**config.mk**
```make
export PLATFORM = asap7
export DESIGN_NAME = sccb_target
export DESIGN_NICKNAME = d
export VERILOG_FILES = /design/src/rtl/sccb_pkg.sv /design/src/rtl/sccb_line_sync.sv /design/src/rtl/sccb_target.sv
export SDC_FILE = /design/constraint.sdc
export NUM_CORES = 1
export LEC_CHECK = 0
export BUFFER_PORTS_ARGS = -buffer_cell BUFx2_ASAP7_75t_R
export CAP_MARGIN = 30
export CORE_MARGIN = 2.5
export CORE_UTILIZATION = 50
export CORNER = BC
export CTS_CLUSTER_SIZE = 20
export DETAILED_ROUTE_END_ITERATION = 8
export MAX_ROUTING_LAYER = M5
export PLACE_DENSITY = 0.72
export SYNTH_ARGS = -nofsm -noshare
export SYNTH_HDL_FRONTEND = slang
export SYNTH_SLANG_ARGS = --single-unit
```
**constraint.sdc**
```tcl
# times in ps, capacitances in fF
create_clock -name clk -period 244 [get_ports clk]
set_input_delay 12.2 -clock clk [delete_from_list [all_inputs] [get_ports clk]]
set_output_delay 12.2 -clock clk [all_outputs]
set_load 3 [all_outputs]
```
**src/rtl/sccb_pkg.sv**
```systemverilog
// sccb_pkg: shared SCCB target state encoding and bus constants
`timescale 1ns/1ps
package sccb_pkg;
    typedef enum logic [2:0] {
        ST_IDLE,
        ST_ID,
        ST_SUB,
        ST_WDATA,
        ST_RDATA,
        ST_RNA,
        ST_IGNORE
    } sccb_state_t;
    localparam int SCCB_BITS_PER_PHASE = 9;
    localparam logic [3:0] SCCB_LAST_BIT = 4'(SCCB_BITS_PER_PHASE - 1);
    localparam logic [7:0] SCCB_WR_ID = 8'h42;
    localparam logic [7:0] SCCB_RD_ID = 8'h43;
endpackage

```
**src/rtl/sccb_line_sync.sv**
```systemverilog
// sccb_line_sync: 2-FF synchronizer plus history FF giving level and edge strobes
`timescale 1ns/1ps
module sccb_line_sync (
    input  logic clk,
    input  logic rst_n,
    input  logic line,
    output logic lvl,
    output logic rise,
    output logic fall
);
    logic meta, sync, hist;
    // Idle bus is pulled high, so reset to 1 to avoid phantom edges
    always_ff @(posedge clk or negedge rst_n) begin
        if (!rst_n) begin
            meta <= 1'b1;
            sync <= 1'b1;
            hist <= 1'b1;
        end else begin
            meta <= line;
            sync <= meta;
            hist <= sync;
        end
    end
    assign lvl  = sync;
    assign rise = sync & ~hist;
    assign fall = ~sync & hist;
endmodule

```
**src/rtl/sccb_target.sv**
```systemverilog
// sccb_target: SCCB responder decoding 3-phase writes and 2-phase reads onto a register port
`timescale 1ns/1ps
module sccb_target
    import sccb_pkg::*;
#(
    parameter logic [7:0] DEV_ID = SCCB_WR_ID,
    parameter bit         ACK_EN = 1'b1
) (
    input  logic       clk,
    input  logic       rst_n,
    input  logic       sioc_i,
    input  logic       siod_i,
    output logic       siod_o,
    output logic       siod_oe,
    output logic       wr_en,
    output logic [7:0] wr_addr,
    output logic [7:0] wr_data,
    input  logic [7:0] rd_data,
    output logic       busy,
    output logic       id_err
);
    localparam logic [7:0] RD_ID = DEV_ID | 8'h01;
    sccb_state_t state, state_nxt;
    logic [3:0] bit_cnt;
    logic [7:0] rx, tx;
    logic sc_lvl, sc_rise, sc_fall, sd_lvl, sd_rise, sd_fall;
    logic start, stop, last, id_match, ack_slot;

    sccb_line_sync u_sioc (.clk(clk), .rst_n(rst_n), .line(sioc_i), .lvl(sc_lvl), .rise(sc_rise), .fall(sc_fall));
    sccb_line_sync u_siod (.clk(clk), .rst_n(rst_n), .line(siod_i), .lvl(sd_lvl), .rise(sd_rise), .fall(sd_fall));

    // A SIOC edge in the same sample wins: that is a bit edge, not a condition
    assign start    = sd_fall & sc_lvl & ~sc_rise;
    assign stop     = sd_rise & sc_lvl & ~sc_rise;
    assign last     = bit_cnt == SCCB_LAST_BIT;
    assign id_match = rx == DEV_ID || rx == RD_ID;
    assign ack_slot = ACK_EN && last &&
                      (state == ST_ID ? id_match : (state == ST_SUB || state == ST_WDATA));
    assign busy     = state != ST_IDLE;

    always_ff @(posedge clk or negedge rst_n) begin
        if (!rst_n) state <= ST_IDLE;
        else        state <= state_nxt;
    end

    always_comb begin
        state_nxt = state;
        if (start)
            state_nxt = ST_ID;
        else if (stop)
            state_nxt = ST_IDLE;
        else if (sc_rise) begin
            case (state)
                ST_ID:    if (last) state_nxt = rx == DEV_ID ? ST_SUB : rx == RD_ID ? ST_RDATA : ST_IGNORE;
                ST_SUB:   if (last) state_nxt = ST_WDATA;
                ST_WDATA: if (last) state_nxt = ST_IGNORE;
                ST_RDATA: if (bit_cnt == 4'd7) state_nxt = ST_RNA;
                ST_RNA:   state_nxt = ST_IGNORE;
                default:  state_nxt = state;
            endcase
        end
    end

    always_ff @(posedge clk or negedge rst_n) begin
        if (!rst_n) begin
            bit_cnt <= '0;
            rx      <= '0;
            tx      <= '0;
            siod_o  <= 1'b1;
            siod_oe <= 1'b0;
            wr_en   <= 1'b0;
            wr_addr <= '0;
            wr_data <= '0;
            id_err  <= 1'b0;
        end else begin
            wr_en  <= 1'b0;
            id_err <= 1'b0;
            if (start || stop) begin
                bit_cnt <= '0;
                siod_o  <= 1'b1;
                siod_oe <= 1'b0;
            end else begin
                if (sc_rise) begin
                    bit_cnt <= last ? 4'd0 : bit_cnt + 4'd1;
                    if (!last) rx <= {rx[6:0], sd_lvl};
                    if (last && state == ST_ID) begin
                        id_err <= !id_match;
                        tx     <= rd_data;
                    end
                    if (last && state == ST_SUB) wr_addr <= rx;
                    if (last && state == ST_WDATA) begin
                        wr_data <= rx;
                        wr_en   <= 1'b1;
                    end
                end
                // Drive changes only while SIOC is low so they never look like START/STOP
                if (sc_fall) begin
                    if (state == ST_RDATA) begin
                        siod_oe <= 1'b1;
                        siod_o  <= tx[7];
                        tx      <= {tx[6:0], 1'b0};
                    end else begin
                        siod_oe <= ack_slot;
                        siod_o  <= ~ack_slot;
                    end
                end
            end
        end
    end
endmodule
```
# --- Word-level counts from Yosys, hierarchy flattened ---
# Cells that the tools add are included.
op_classes:
  n_mux: 30
  addsub: 1
  n_eq_ne: 13
  reduce_logical: 17
  bitwise_logic: 16
ops:
  columns: ["op", "count"]
  rows:
  - ["two-way mux 8 bit", 4]
  - ["two-way mux 3 bit", 8]
  - ["equality test 8 x 7 -> 1 bit, second input constant", 2]
  - ["!= test 4 bit, second input constant", 4]
  - ["case mux 3 bit (5 select lines)", 1]
  - ["two-way mux 1 bit", 13]
  - ["two-way mux 4 bit", 3]
  - ["AND reduction 3 bit", 3]
  - ["bitwise AND 1 bit", 8]
  - ["inverter 1 bit", 8]
  - ["nonzero test 7 bit", 1]
  - ["equality test 3 x 2 -> 1 bit, second input constant", 2]
  - ["equality test 3 bit, second input constant", 2]
  - ["AND reduction 6 bit", 1]
  - ["nonzero test 3 bit", 2]
  - ["adder 4 x 1 -> 4 bit, second input constant", 1]
  - ["equality test 4 x 3 -> 1 bit, second input constant", 1]
  - ["equality test 4 bit, second input constant", 1]
  - ["logical AND 1 bit", 4]
  - ["nonzero test 2 bit", 2]
  - ["equality test 3 x 1 -> 1 bit, second input constant", 1]
  - ["logical OR 1 bit", 3]
  - ["two-way mux 2 bit", 1]
  - ["logical NOT 1 bit", 1]
word_totals:
  reg_bits: 49
  word_cells: 93
  output_inout_bits: 21

# --- Longest topological paths before layout ---
# Gate-level depths: netlist (run 1).
depth:
  depth_word: 8
  depth_mapped: 8

# --- Cells and area by module ---
# From an unflattened synthesis (run 1), not the netlist that was laid out.
unflattened:
  cells_unflattened: 235
  area_unflattened_um2: 35.065
modules_own_cells:
  columns: ["mod", "cells_each", "n_inst", "area_each_um2", "seq_area_each_um2"]
  rows:
  - ["sccb_target", 219, 1, 31.974, 16.300]
  - ["sccb_line_sync", 8, 2, 1.545, 1.137]

# --- Least setup slack after synthesis (run 1) ---
# Ideal clock, no wire load.
synth_timing:
  path_type: "register -> register"
  start: "register u_sioc.hist"
  end: "register wr_addr[0]"
  period_less_slack_ps: 199.0
  setup_time_ps: 14.7
  arrival_ps: 184.3
  path_stages_with_launch: 6
  path_slack_ps: 45.0
  path_buffers: 1
  required_ps: 229.3
  path_cell_list: "DFFASRHQNx1 -> INVx1 -> OR5x1 -> NOR2x1 -> BUFx2 -> OA21x2"
synth_between:
  elab_chain_cells: 7
  elab_cells_between_ends: 8
synth_rtl:
  columns: ["element", "line", "source"]
  rows:
  - ["start: declaration", "sccb_line_sync.sv:11", "logic meta, sync, hist;"]
  - ["start signal: assignment", "sccb_line_sync.sv:21", "hist <= sync;"]
  - ["inverter 1 bit (*)", "sccb_line_sync.sv:25", "assign rise = sync & ~hist;"]
  - ["bitwise AND 1 bit (*)", "sccb_line_sync.sv:25", null]
  - ["inverter 1 bit", "sccb_target.sv:33, sccb_target.sv:34", null]
  - ["bitwise AND 1 bit (on tied branches)", "sccb_target.sv:33, sccb_target.sv:34", null]
  - ["logical OR 1 bit", "sccb_target.sv:78", "if (start || stop) begin"]
  - ["inverter 1 bit (no line)", null, null]
  - ["AND reduction 3 bit (no line) (*)", null, null]
  - ["end signal: assignment", "sccb_target.sv:90", "if (last && state == ST_SUB) wr_addr <= rx;"]
  - ["end: declaration", "sccb_target.sv:16", "output logic [7:0] wr_addr,"]
# Every way passes the cells marked *; elsewhere a longest branch is shown, timed or not.
# A chain may end at the register's enable or synchronous reset.

# --- Worst setup path in the final report (run 1) ---
layout_timing:
  start: "register bit_cnt[1]"
  end: "register wr_data[3]"
layout_between:
  elab_chain_cells: 3
layout_rtl:
  columns: ["element", "line", "source"]
  rows:
  - ["start: declaration", "sccb_target.sv:24", "logic [3:0] bit_cnt;"]
  - ["start signal: assignment", "sccb_target.sv:84", "bit_cnt <= last ? 4'd0 : bit_cnt + 4'd1;"]
  - ["equality test 4 bit", "sccb_target.sv:35", "assign last = bit_cnt == SCCB_LAST_BIT;"]
  - ["logical AND 1 bit", "sccb_target.sv:91", "if (last && state == ST_WDATA) begin"]
  - ["AND reduction 3 bit (no line)", null, null]
  - ["end signal: assignment", "sccb_target.sv:92", "wr_data <= rx;"]
  - ["end: declaration", "sccb_target.sv:17", "output logic [7:0] wr_data,"]
# Every way passes these cells.

==> metrics.md, run 1 <==
| Metric | Value |
|---|---|
| Count of nets after finishing | `355` |
| Final GP Congestion | `0.546` |
| Total inserted antenna cells | `0` |
| Core area | `67.8 µm²` |
| CP Class | `reg -> reg` |
| Combinational power share | `33.5%` |
| Root buffer cell | `BUFx2` |
| Worst stage delay on the critical path | `60 ps` |
| Netlist cell types | `29` |
| Critical path cell sequence | `AND2x2 > AND5x2 > AND4x1 > OA21x2` |
| Synth-to-Final Area Change | `22.1%` |
| Leakage | `21.9 nW` |
| Critical Path Source Type | `flip-flop` |
| Largest family of logic cells by synthesized area | `simple AND/OR/NAND/NOR gates` |
| Post-Syn Area | `35.6 µm²` |
| Top Layer Used | `M5` |
| Worst-path clk slew | `33 ps` |
| Clk pwr share | `22.1%` |
| CTS max path bufs | `2` |
| IO buf count | `32` |
| Int Pwr | `0.510 mW` |
| Post-route minimum period | `220 ps` |
| CP Max Fanout | `12` |
| RSZ-0062 raised after global routing | `no` |
| Power Total | `0.796 mW` |
| TNS Setup | `0 ps` |
| Pins over their slew limit | `0` |
| PostCTS Resize Cnt | `0` |
| Yosys reg bits | `49` |
| Grt total ovfl | `0` |
| Simple-gate portion of the synthesized area | `22.4%` |
| Max Clock Freq | `4550 MHz` |
| Max_slew headroom | `71.2%` |
| Detail Route Antenna Nets | `0` |
| XOR/XNOR Fraction of Synth Area | `1.35%` |
| Post-Place Setup Slack | `30.7 ps` |
| HPWL Detailed | `471 µm` |
| Buf+Inv Stages, Crit Path | `0` |
| IO Count | `33` |
| Clock latency on the worst-skew pair | `42 ps` |
| Post-synthesis cell count | `242` |
| M3 wire len | `297 µm` |
| Largest net degree at the start of global routing | `25` |
| Final WL | `629 µm` |
| Tightest Pin Transition | `92.3 ps` |
| M4 wire len | `43 µm` |
| First-pass GRT wire length | `1040 µm` |
| DR pass1 iterations | `3` |
| Worst Hold Class | `in -> async` |
| GRT Overall Usage | `5.68%` |
| DR DRC count | `0` |
| Detailed-route vias per instance | `5.80` |
| Status | `finished, final reports clean` |
| CTS buffer count | `5` |
| PwrDens | `18300 nW/µm²` |
| Fin crit share | `90.1%` |
| Die Area | `180 µm²` |
| Number of global-route vias before repair | `2141` |
| Worst EP arrival | `249 ps` |
| Adder-Cell Fraction of Synth Area | `0%` |
| Seq/Total Area, Yosys | `52.2%` |
| PnR worst setup slack | `24.1 ps` |
| Ys Warns | `1` |
| Final Cell Area | `43.4 µm²` |
| Most common cell after layout, fill and taps aside | `BUFx2` |
| Die W | `13.4 µm` |
| Final hold vios | `0` |
| Post-synthesis compound-gate area fraction | `15.8%` |
| Switching power | `0.285 mW` |
| Clock sink count | `49` |
| Die height | `13.4 µm` |
| DR vias | `2342` |
| Initial Util | `52.5%` |
| Most frequent cells in the layout | `BUFx2 (57), DFFASRHQNx1 (49), TIEHIx1 (49)` |
| Endpoints failing setup | `0` |
| CTS tree | `built` |
| Max rail drop VDD | `4.87 mV` |
| Setup Skew | `4.16 ps` |
| Mean routed wirelength per cell | `1.56 µm` |
| DR iter-0 viols | `65` |
| CTS H-tree depth | `2` |
| Critical path's top delay family | `simple AND/OR/NAND/NOR gates` |
| Switch share | `35.9%` |
| Flop pwr share | `44.4%` |
| Dpl cell area | `41.1 µm²` |
| Share of cells above drive strength 1 | `34.6%` |
| Worst endpoint required time | `273 ps` |
| Post-Syn Area per Cell | `0.147 µm²` |
| Slowest cell on crit path | `DFFASRHQNx1` |
| Routed M2 length | `261 µm` |
| Hold_ws | `1.75 ps` |
| Rows | `30` |
| Setup crit end kind | `flip-flop` |
| Max cap viols | `0` |
==> cell families (layout without fill, tap and decap cells) <==
family | Yosys count | count (layout)
AOI/OAI and AO/OA | 52 | 52
xor gates and xnor gates | 3 | 3
buffers and inverters | 52 | 106
DFF | 49 | 49
other | 1 | 49
and+or+nand+nor | 85 | 85
==> metal layers <==
metal	global-route usage [%]	vias up
M1	-	934
M2	10.3	1293
M3	8.09	92
M4	1.41	23
M5	1.46	0
M6	-	0
M7	-	-
==> repair_timing <==
action                                 CTS  global route
hold buffers                            19             1
endpoints found under the hold margin   36             1
setup buffers                            0             0
==> metrics by stage <==
stage | cells | utilization (%)
CTS | 403 | 64.0
floorplan | 290 | -
detailed placement | 376 | 60.6
global route | 404 | 64.1
global placement | 376 | 60.6
finish | 404 | 64.1
==> worst paths after layout <==
kind                                        start                      to  slack [ps]  cells past startpoint
setup / recovery           bit_cnt[1]$_DFFE_PN0P_  wr_data[3]$_DFFE_PN0P_          24                      4
hold / removal                              rst_n  wr_data[6]$_DFFE_PN0P_           2                      3
setup reg to reg           bit_cnt[1]$_DFFE_PN0P_  wr_data[3]$_DFFE_PN0P_          24                      4
hold reg to reg             u_sioc.meta$_DFF_PN1_    u_sioc.lvl$_DFF_PN1_          32                      1
max in group asynchronous                   rst_n  wr_data[5]$_DFFE_PN0P_         180                      4
min in group clk                       rd_data[4]       tx[4]$_DFFE_PN0N_           8                      4
==> cells in the mapped netlist, drive strengths merged <==
master     instances  share of area, %
NOR2               4              0.98
XNOR2              2              0.90
AOI211             4               2.0
AND4               4               1.2
AOI21              4               1.3
OA21              34               9.8
AND3              11               2.7
OR2                3              0.74
DFFASRHQN         49                52
TIEHI              1              0.12
OR4                4               1.2
BUF               10               2.8
AO221              1              0.41
INV               42               5.2
XOR2               1              0.45
OA211              2              0.66
AO21               7               1.7
NAND2             37               9.1
OR5                3              0.98
AND5               1              0.82
AND2               8               2.1
OR3               10               2.6
==> cell type report <==
class | instances | area, µm²
tap | 60 | 1.75
fill | 391 | 24.4
inverter | 42 | 1.87
clock inverter | 1 | 0.102
tie | 49 | 2.14
clock buffer | 7 | 0.773
multi-input combinational | 140 | 14.1
sequential | 49 | 18.6
timing repair buffer | 56 | 4.14
==> worst reg2reg max path, stage delays in order (launching register included) <==
cell and delay [ps]:
DFFASRHQNx1 60, AND2x2 21, AND5x2 40, AND4x1 56
OA21x2 30
==> flip-flops by register name (all words and copies together), names as in the netlist <==
| register | flops |
|---|---|
| bit_cnt | 4 |
| id_err | 1 |
| rx | 8 |
| siod_o | 1 |
| siod_oe | 1 |
| state | 3 |
| tx | 8 |
| u_sioc.hist | 1 |
| u_sioc.lvl | 1 |
| u_sioc.meta | 1 |
| u_siod.hist | 1 |
| u_siod.lvl | 1 |
| u_siod.meta | 1 |
| wr_addr | 8 |
| wr_data | 8 |
| wr_en | 1 |
==> power by group through the flow <==
stage	logic, mW	registers (mW)	clock network, mW
after CTS	0.267	0.353	0.179
after detailed placement	0.259	0.360	0
after global placement	0.258	0.360	0
final	0.266	0.353	0.176
after global routing	0.279	0.357	0.188
after floorplan	0.234	0.349	0
(Power assumes the default switching activity.)
==> run 2, diff against run 1 <==
--- a/config.mk
+++ b/config.mk
@@ -10,8 +10,11 @@
 export CORE_MARGIN = 2.5
 export CORE_UTILIZATION = 50
 export CORNER = BC
+export CTS_CLUSTER_DIAMETER = 5
 export CTS_CLUSTER_SIZE = 20
 export DETAILED_ROUTE_END_ITERATION = 8
+export GPL_ROUTABILITY_DRIVEN = 0
+export GPL_TIMING_DRIVEN = 0
 export MAX_ROUTING_LAYER = M5
 export PLACE_DENSITY = 0.72
 export SYNTH_ARGS = -nofsm -noshare
==> metrics.md, run 2 (same netlist as run 1, synthesis figures left out) <==
| Metric | Value |
|---|---|
| Status | `finished, final reports clean` |
| DR pass1 iterations | `3 (unchanged)` |
| DR vias | `2324 (-0.77%)` |
| DR DRC count | `0 (unchanged)` |
| Power Total | `0.778 mW (-2.2%)` |
| Detail Route Antenna Nets | `0 (unchanged)` |
| IO Count | `33 (unchanged)` |
| Endpoints failing setup | `0 (unchanged)` |
| CP Class | `reg -> reg` |
| Mean routed wirelength per cell | `1.55 µm (-0.42%)` |
| Final WL | `631 µm (+0.32%)` |
| Core area | `67.8 µm² (unchanged)` |
| Grt total ovfl | `0 (unchanged)` |
| RSZ-0062 raised after global routing | `no` |
| Post-route minimum period | `222 ps (+2.23 ps)` |
| CTS max path bufs | `2 (unchanged)` |
| Dpl cells | `382 (+1.6%)` |
| First-pass GRT wire length | `1050 µm (+0.77%)` |
| Die W | `13.4 µm (unchanged)` |
| DR iter-0 viols | `49 (-25%)` |
| Clock sink count | `49 (unchanged)` |
| Die Area | `180 µm² (unchanged)` |
| Largest net degree at the start of global routing | `50 (+100%)` |
| R2R cell count | `5 (+1)` |
| Worst EP arrival | `251 ps (+2 ps)` |
| Worst reg-to-reg setup slack | `22 ps (-2 ps)` |
| Rows | `30 (unchanged)` |
| Total inserted antenna cells | `0 (unchanged)` |
| TNS Setup | `0 ps (unchanged)` |
| CTS buffer count | `5 (unchanged)` |
| Detailed-route vias per instance | `5.71 (-1.5%)` |
| Tightest Pin Transition | `179 ps (+86.6 ps)` |
| Worst Hold Class | `in -> async` |
| Critical Path Source Type | `flip-flop` |
| Final hold vios | `0 (unchanged)` |
| IO buf count | `32 (unchanged)` |
| Setup Skew | `4.91 ps (+0.743 ps)` |
| Worst R2R End | `wr_addr[3]$_DFFE_PN0P_` |
| Dpl cell area | `41.7 µm² (+1.6%)` |
| Synth-to-Final Area Change | `23.0%` |
| Share of cells above drive strength 1 | `35.2% (+0.57 points)` |
| Max rail drop VDD | `4.08 mV (-16%)` |
| PnR worst setup slack | `21.9 ps (-2.23 ps)` |
| Worst-path clk slew | `33 ps (about the same)` |
| Hold_ws | `2.84 ps (+1.09 ps)` |
| HPWL Detailed | `461 µm (-2.1%)` |
| Count of nets after finishing | `359 (+1.1%)` |
| Die height | `13.4 µm (unchanged)` |
| PwrDens | `17800 nW/µm² (-2.9%)` |
| Max Clock Freq | `4500 MHz (-1.0%)` |
| CTS H-tree depth | `2 (unchanged)` |
| Fin crit share | `91.0% (+0.91 points)` |
| Post-CTS Setup Bufs | `0 (unchanged)` |
| CP Max Fanout | `10 (-2)` |
| Post-Place Setup Slack | `29.6 ps (-1.05 ps)` |
| Worst endpoint required time | `273 ps (about the same)` |
| Max cap viols | `0 (unchanged)` |
| GRT Overall Usage | `5.72% (+0.040 points)` |
| Setup crit end kind | `flip-flop` |
| Most common cell after layout, fill and taps aside | `BUFx2` |
| Root buffer cell | `BUFx2` |
| RR Startpoint | `u_sioc.hist$_DFF_PN1_` |
| Fillers | `377 (-3.6%)` |
| Pins over their slew limit | `0 (unchanged)` |
| Post-Route Utilization | `64.5% (+0.43 points)` |
| CTS tree | `built` |
| Leakage | `22.5 nW (+3.0%)` |
| Final Cell Area | `43.7 µm² (+0.67%)` |
| Most frequent cells in the layout | `BUFx2 (59), DFFASRHQNx1 (49), TIEHIx1 (49)` |
| Clock latency on the worst-skew pair | `42 ps (about the same)` |
| Max_slew headroom | `44.1% (-27 points)` |
| Initial Util | `52.5% (unchanged)` |
| Fin cells | `407 (+0.74%)` |
| Number of global-route vias before repair | `2187 (+2.1%)` |
run 2: area by class of cell:
cell class              instances  area (µm²)  share of cell area (%)
inverters                      42        1.87                    4.27
well taps                      60        1.75                    4.00
multi-input cells             140        14.1                    32.2
tie cells                      49        2.14                    4.90
plain buffers                  10       0.991                    2.27
flip-flops and latches         49        18.6                    42.5
clock inverters                 1      0.0729                   0.167
repair buffers                 50        3.65                    8.34
clock buffers                   6       0.598                    1.37
run 2: worst max-delay path by stage:
stage                               start                endpoint  slack (ps)
floorplan           u_sioc.hist$_DFF_PN1_  wr_addr[0]$_DFFE_PN0P_          45
global placement    u_sioc.hist$_DFF_PN1_  wr_addr[3]$_DFFE_PN0P_          32
detailed placement  u_sioc.hist$_DFF_PN1_  wr_addr[1]$_DFFE_PN0P_          30
CTS                 u_sioc.hist$_DFF_PN1_  wr_addr[3]$_DFFE_PN0P_          24
global route        u_sioc.hist$_DFF_PN1_  wr_addr[3]$_DFFE_PN0P_          17
finish              u_sioc.hist$_DFF_PN1_  wr_addr[3]$_DFFE_PN0P_          22
run 2: where the power goes:
| group | total [mW] | internal (mW) | switching, mW | leakage [nW] |
|---|---|---|---|---|
| sequential | 0.348 | 0.295 | 0.0525 | 5.36 |
| clock | 0.152 | 0.0583 | 0.0940 | 0.495 |
| combinational | 0.278 | 0.142 | 0.135 | 16.7 |
| total | 0.778 | 0.496 | 0.282 | 22.5 |
run 2: per-layer routing:
| layer | up-vias | GRT usage [%] | part of all wire, % | routed length, µm |
|---|---|---|---|---|
| M1 | 941 | - | - | - |
| M6 | 0 | - | 0 | 0 |
| M3 | 81 | 7.96 | 45 | 287 |
| M7 | - | - | 0 | 0 |
| M4 | 24 | 1.38 | 6.0 | 38 |
| M5 | 0 | 1.81 | 5.9 | 37 |
| M2 | 1278 | 10.3 | 42 | 267 |
run 2: timing repair:
| item | in CTS | in global routing |
|---|---|---|
| resized for setup | 0 | 0 |
| endpoints found under the hold margin | 10 | 7 |
| hold buffers | 15 | 3 |
run 2: worst max-delay path, stage by stage, from the launching register on:
cell and delay [ps]:
DFFASRHQNx1 58, INVx1 21, OR5x1 51, NOR2x1 26
BUFx2 30, OA21x2 20
==> run 3, diff against run 2 <==
==> constraint.sdc (replaced) <==
# times in ps, capacitances in fF
create_clock -name clk -period 217 [get_ports clk]
set_input_delay 10.85 -clock clk [delete_from_list [all_inputs] [get_ports clk]]
set_output_delay 10.85 -clock clk [all_outputs]
set_load 3 [all_outputs]
==> metrics.md, run 3 (same netlist as run 1, synthesis figures left out) <==
| Metric | Value |
|---|---|
| Status | `finished, final reports clean` |
| Most frequent cells in the layout | `BUFx2 (59), DFFASRHQNx1 (49), TIEHIx1 (49)` |
| Switch share | `36.0% (-0.23 points)` |
| Root buffer cell | `BUFx2` |
| Die W | `13.4 µm (unchanged)` |
| Post-Route Utilization | `65.0% (+0.52 points)` |
| DR DRC count | `0 (unchanged)` |
| M4 usage | `1.38% (unchanged)` |
| Flop pwr share | `44.0% (-0.7 points)` |
| Final hold vios | `0 (unchanged)` |
| Clock latency on the worst-skew pair | `43 ps (about the same)` |
| TNS Setup | `0 ps (unchanged)` |
| CP Class | `reg -> reg` |
| Slowest cell on crit path | `DFFASRHQNx1` |
| Switching power | `0.319 mW (+13%)` |
| Largest net degree at the start of global routing | `50 (unchanged)` |
| DR vias | `2351 (+1.2%)` |
| Mean routed wirelength per cell | `1.55 µm (+0.13%)` |
| Combinational power share | `36.7% (+1.0 points)` |
| HPWL Detailed | `461 µm (unchanged)` |
| Endpoints failing setup | `0 (unchanged)` |
| Critical path cell sequence | `NAND2x1 > OR5x1 > NOR2x1 > BUFx2 > NAND2x1 > OA21x2` |
| Synth-to-Final Area Change | `23.9%` |
| R2R cell count | `6 (+1)` |
| DR pass1 iterations | `3 (unchanged)` |
| Post-route minimum period | `209 ps (-13.4 ps)` |
| Final WL | `638 µm (+1.1%)` |
| GRT busiest layer | `M2` |
| Worst stage delay on the critical path | `57 ps (-2 ps)` |
| CTS max path bufs | `2 (unchanged)` |
| M3 wire len | `292 µm (+1.7%)` |
| Fin crit share | `96.2% (+5.1 points)` |
| DR iter-0 viols | `45 (-8.2%)` |
| Max Clock Freq | `4790 MHz (+6.4%)` |
| IO Count | `33 (unchanged)` |
| M4 wire len | `41 µm (+7.9%)` |
| Setup crit end kind | `flip-flop` |
| Grt total ovfl | `0 (unchanged)` |
| Worst Hold Class | `in -> async` |
| Buf+Inv Stages, Crit Path | `1 (-1)` |
| Critical path's most frequent cell | `NAND2x1` |
| Setup Skew | `5.23 ps (+0.327 ps)` |
| Critical Path Source Type | `flip-flop` |
| Rows | `30 (unchanged)` |
| IO buf count | `32 (unchanged)` |
| Tightest Pin Transition | `179 ps (+0.163 ps)` |
| Total inserted antenna cells | `0 (unchanged)` |
| Clock sink count | `49 (unchanged)` |
| Worst endpoint required time | `246 ps (-27 ps)` |
| Die Area | `180 µm² (unchanged)` |
| CP Max Fanout | `10 (unchanged)` |
| CTS tree | `built` |
| Worst-path clk slew | `30 ps (-3 ps)` |
| Core area | `67.8 µm² (unchanged)` |
| RR Startpoint | `bit_cnt[1]$_DFFE_PN0P_` |
| PwrDens | `20100 nW/µm² (+13%)` |
| Number of global-route vias before repair | `2190 (+0.14%)` |
| Most common cell after layout, fill and taps aside | `BUFx2` |
| Pins over their slew limit | `0 (unchanged)` |
| M3 Track Usage GR | `8.04% (+0.083 points)` |
| Routed M2 length | `267 µm (unchanged)` |
| Fillers | `378 (+0.27%)` |
| GRT Overall Usage | `5.76% (+0.045 points)` |
| Max rail drop VDD | `4.63 mV (+14%)` |
| First-pass GRT wire length | `1060 µm (+0.86%)` |
| GRT M2 Usage | `10.4% (+0.098 points)` |
| Crit path from | `bit_cnt[1]$_DFFE_PN0P_` |
| Die height | `13.4 µm (unchanged)` |
| Critical path's top delay family | `simple AND/OR/NAND/NOR gates` |
| Leakage | `22.8 nW (+1.4%)` |
| Initial Util | `52.5% (unchanged)` |
| Max_slew headroom | `44.0% (-0.051 points)` |
| Clk pwr share | `19.3% (-0.3 points)` |
| RSZ-0062 raised after global routing | `no` |
| Int Pwr | `0.567 mW (+14%)` |
| Crit. path cell count | `6 (+1)` |
| Max cap viols | `0 (unchanged)` |
| Count of nets after finishing | `363 (+1.1%)` |
| CTS H-tree depth | `2 (unchanged)` |
| CTS buffer count | `5 (unchanged)` |
| Detailed-route vias per instance | `5.72 (+0.18%)` |
| Detail Route Antenna Nets | `0 (unchanged)` |
| Worst EP arrival | `238 ps (-14 ps)` |
| Share of cells above drive strength 1 | `35.9% (+0.74 points)` |
## run 3: cell type report
type | count | area [µm²] | area share (%)
buffer | 10 | 0.991 | 2.25
clock buffer | 6 | 0.598 | 1.36
clock inverter | 1 | 0.0729 | 0.165
inverter | 42 | 1.87 | 4.23
multi-input combinational | 140 | 14.1 | 32.0
sequential | 49 | 18.6 | 42.1
tap | 60 | 1.75 | 3.97
tie | 49 | 2.14 | 4.86
timing repair buffer | 54 | 3.99 | 9.06
## run 3: per-stage QoR
stage               instance area (µm²)  hold slack, ps  power [mW]  worst slack [ps]  std cells
global placement                   41.7            12.0       0.702              4.79        382
detailed placement                 41.7            12.0       0.705              2.64        382
floorplan                          37.7           -14.9       0.655              18.0        290
finish                             44.1            1.99       0.886              8.34        411
CTS                                43.7           0.327       0.879              4.54        407
global route                       44.1            5.10       0.919              2.11        411
## run 3: what timing repair did
| action | in CTS | in global routing |
|---|---|---|
| hold endpoints to repair | 10 | 9 |
| setup endpoints to repair | 8 | 6 |
| hold buffers | 17 | 1 |
| setup buffers | 1 | 3 |
| gates resized for setup | 0 | 0 |
## run 3: final timing paths
check,slack [ps],endpoint
worst max register to register,8,wr_addr[3]$_DFFE_PN0P_
worst max-delay path,8,wr_addr[3]$_DFFE_PN0P_
worst min register to register,32,u_siod.lvl$_DFF_PN1_
min in group clk,8,tx[4]$_DFFE_PN0N_
worst min-delay path,2,wr_addr[4]$_DFFE_PN0P_
max in group asynchronous,137,u_sioc.hist$_DFF_PN1_
## run 3: routing by layer
metal	vias to the layer above	part of all wire, %
M3	85	46
M7	-	0
M6	0	0
M1	949	-
M4	24	6.4
M2	1293	42
M5	0	5.6
## run 3: worst register-to-register path, delay by kind of cell (launching register included)
kind | cells | stage delay [ps]
AND/OR/NAND/NOR | 4 | 92
flip-flops | 1 | 57
buffers and inverters | 1 | 31
AO/OA/AOI/OAI | 1 | 17
## run 3: power by group through the flow
stage	Clock (mW)	Sequential (mW)	Combinational (mW)
2_1_floorplan	0	0.392	0.263
3_3_place_gp	0	0.399	0.303
3_5_place_dp	0	0.399	0.305
4_1_cts	0.174	0.391	0.314
5_1_grt	0.184	0.393	0.342
6_report	0.171	0.389	0.325
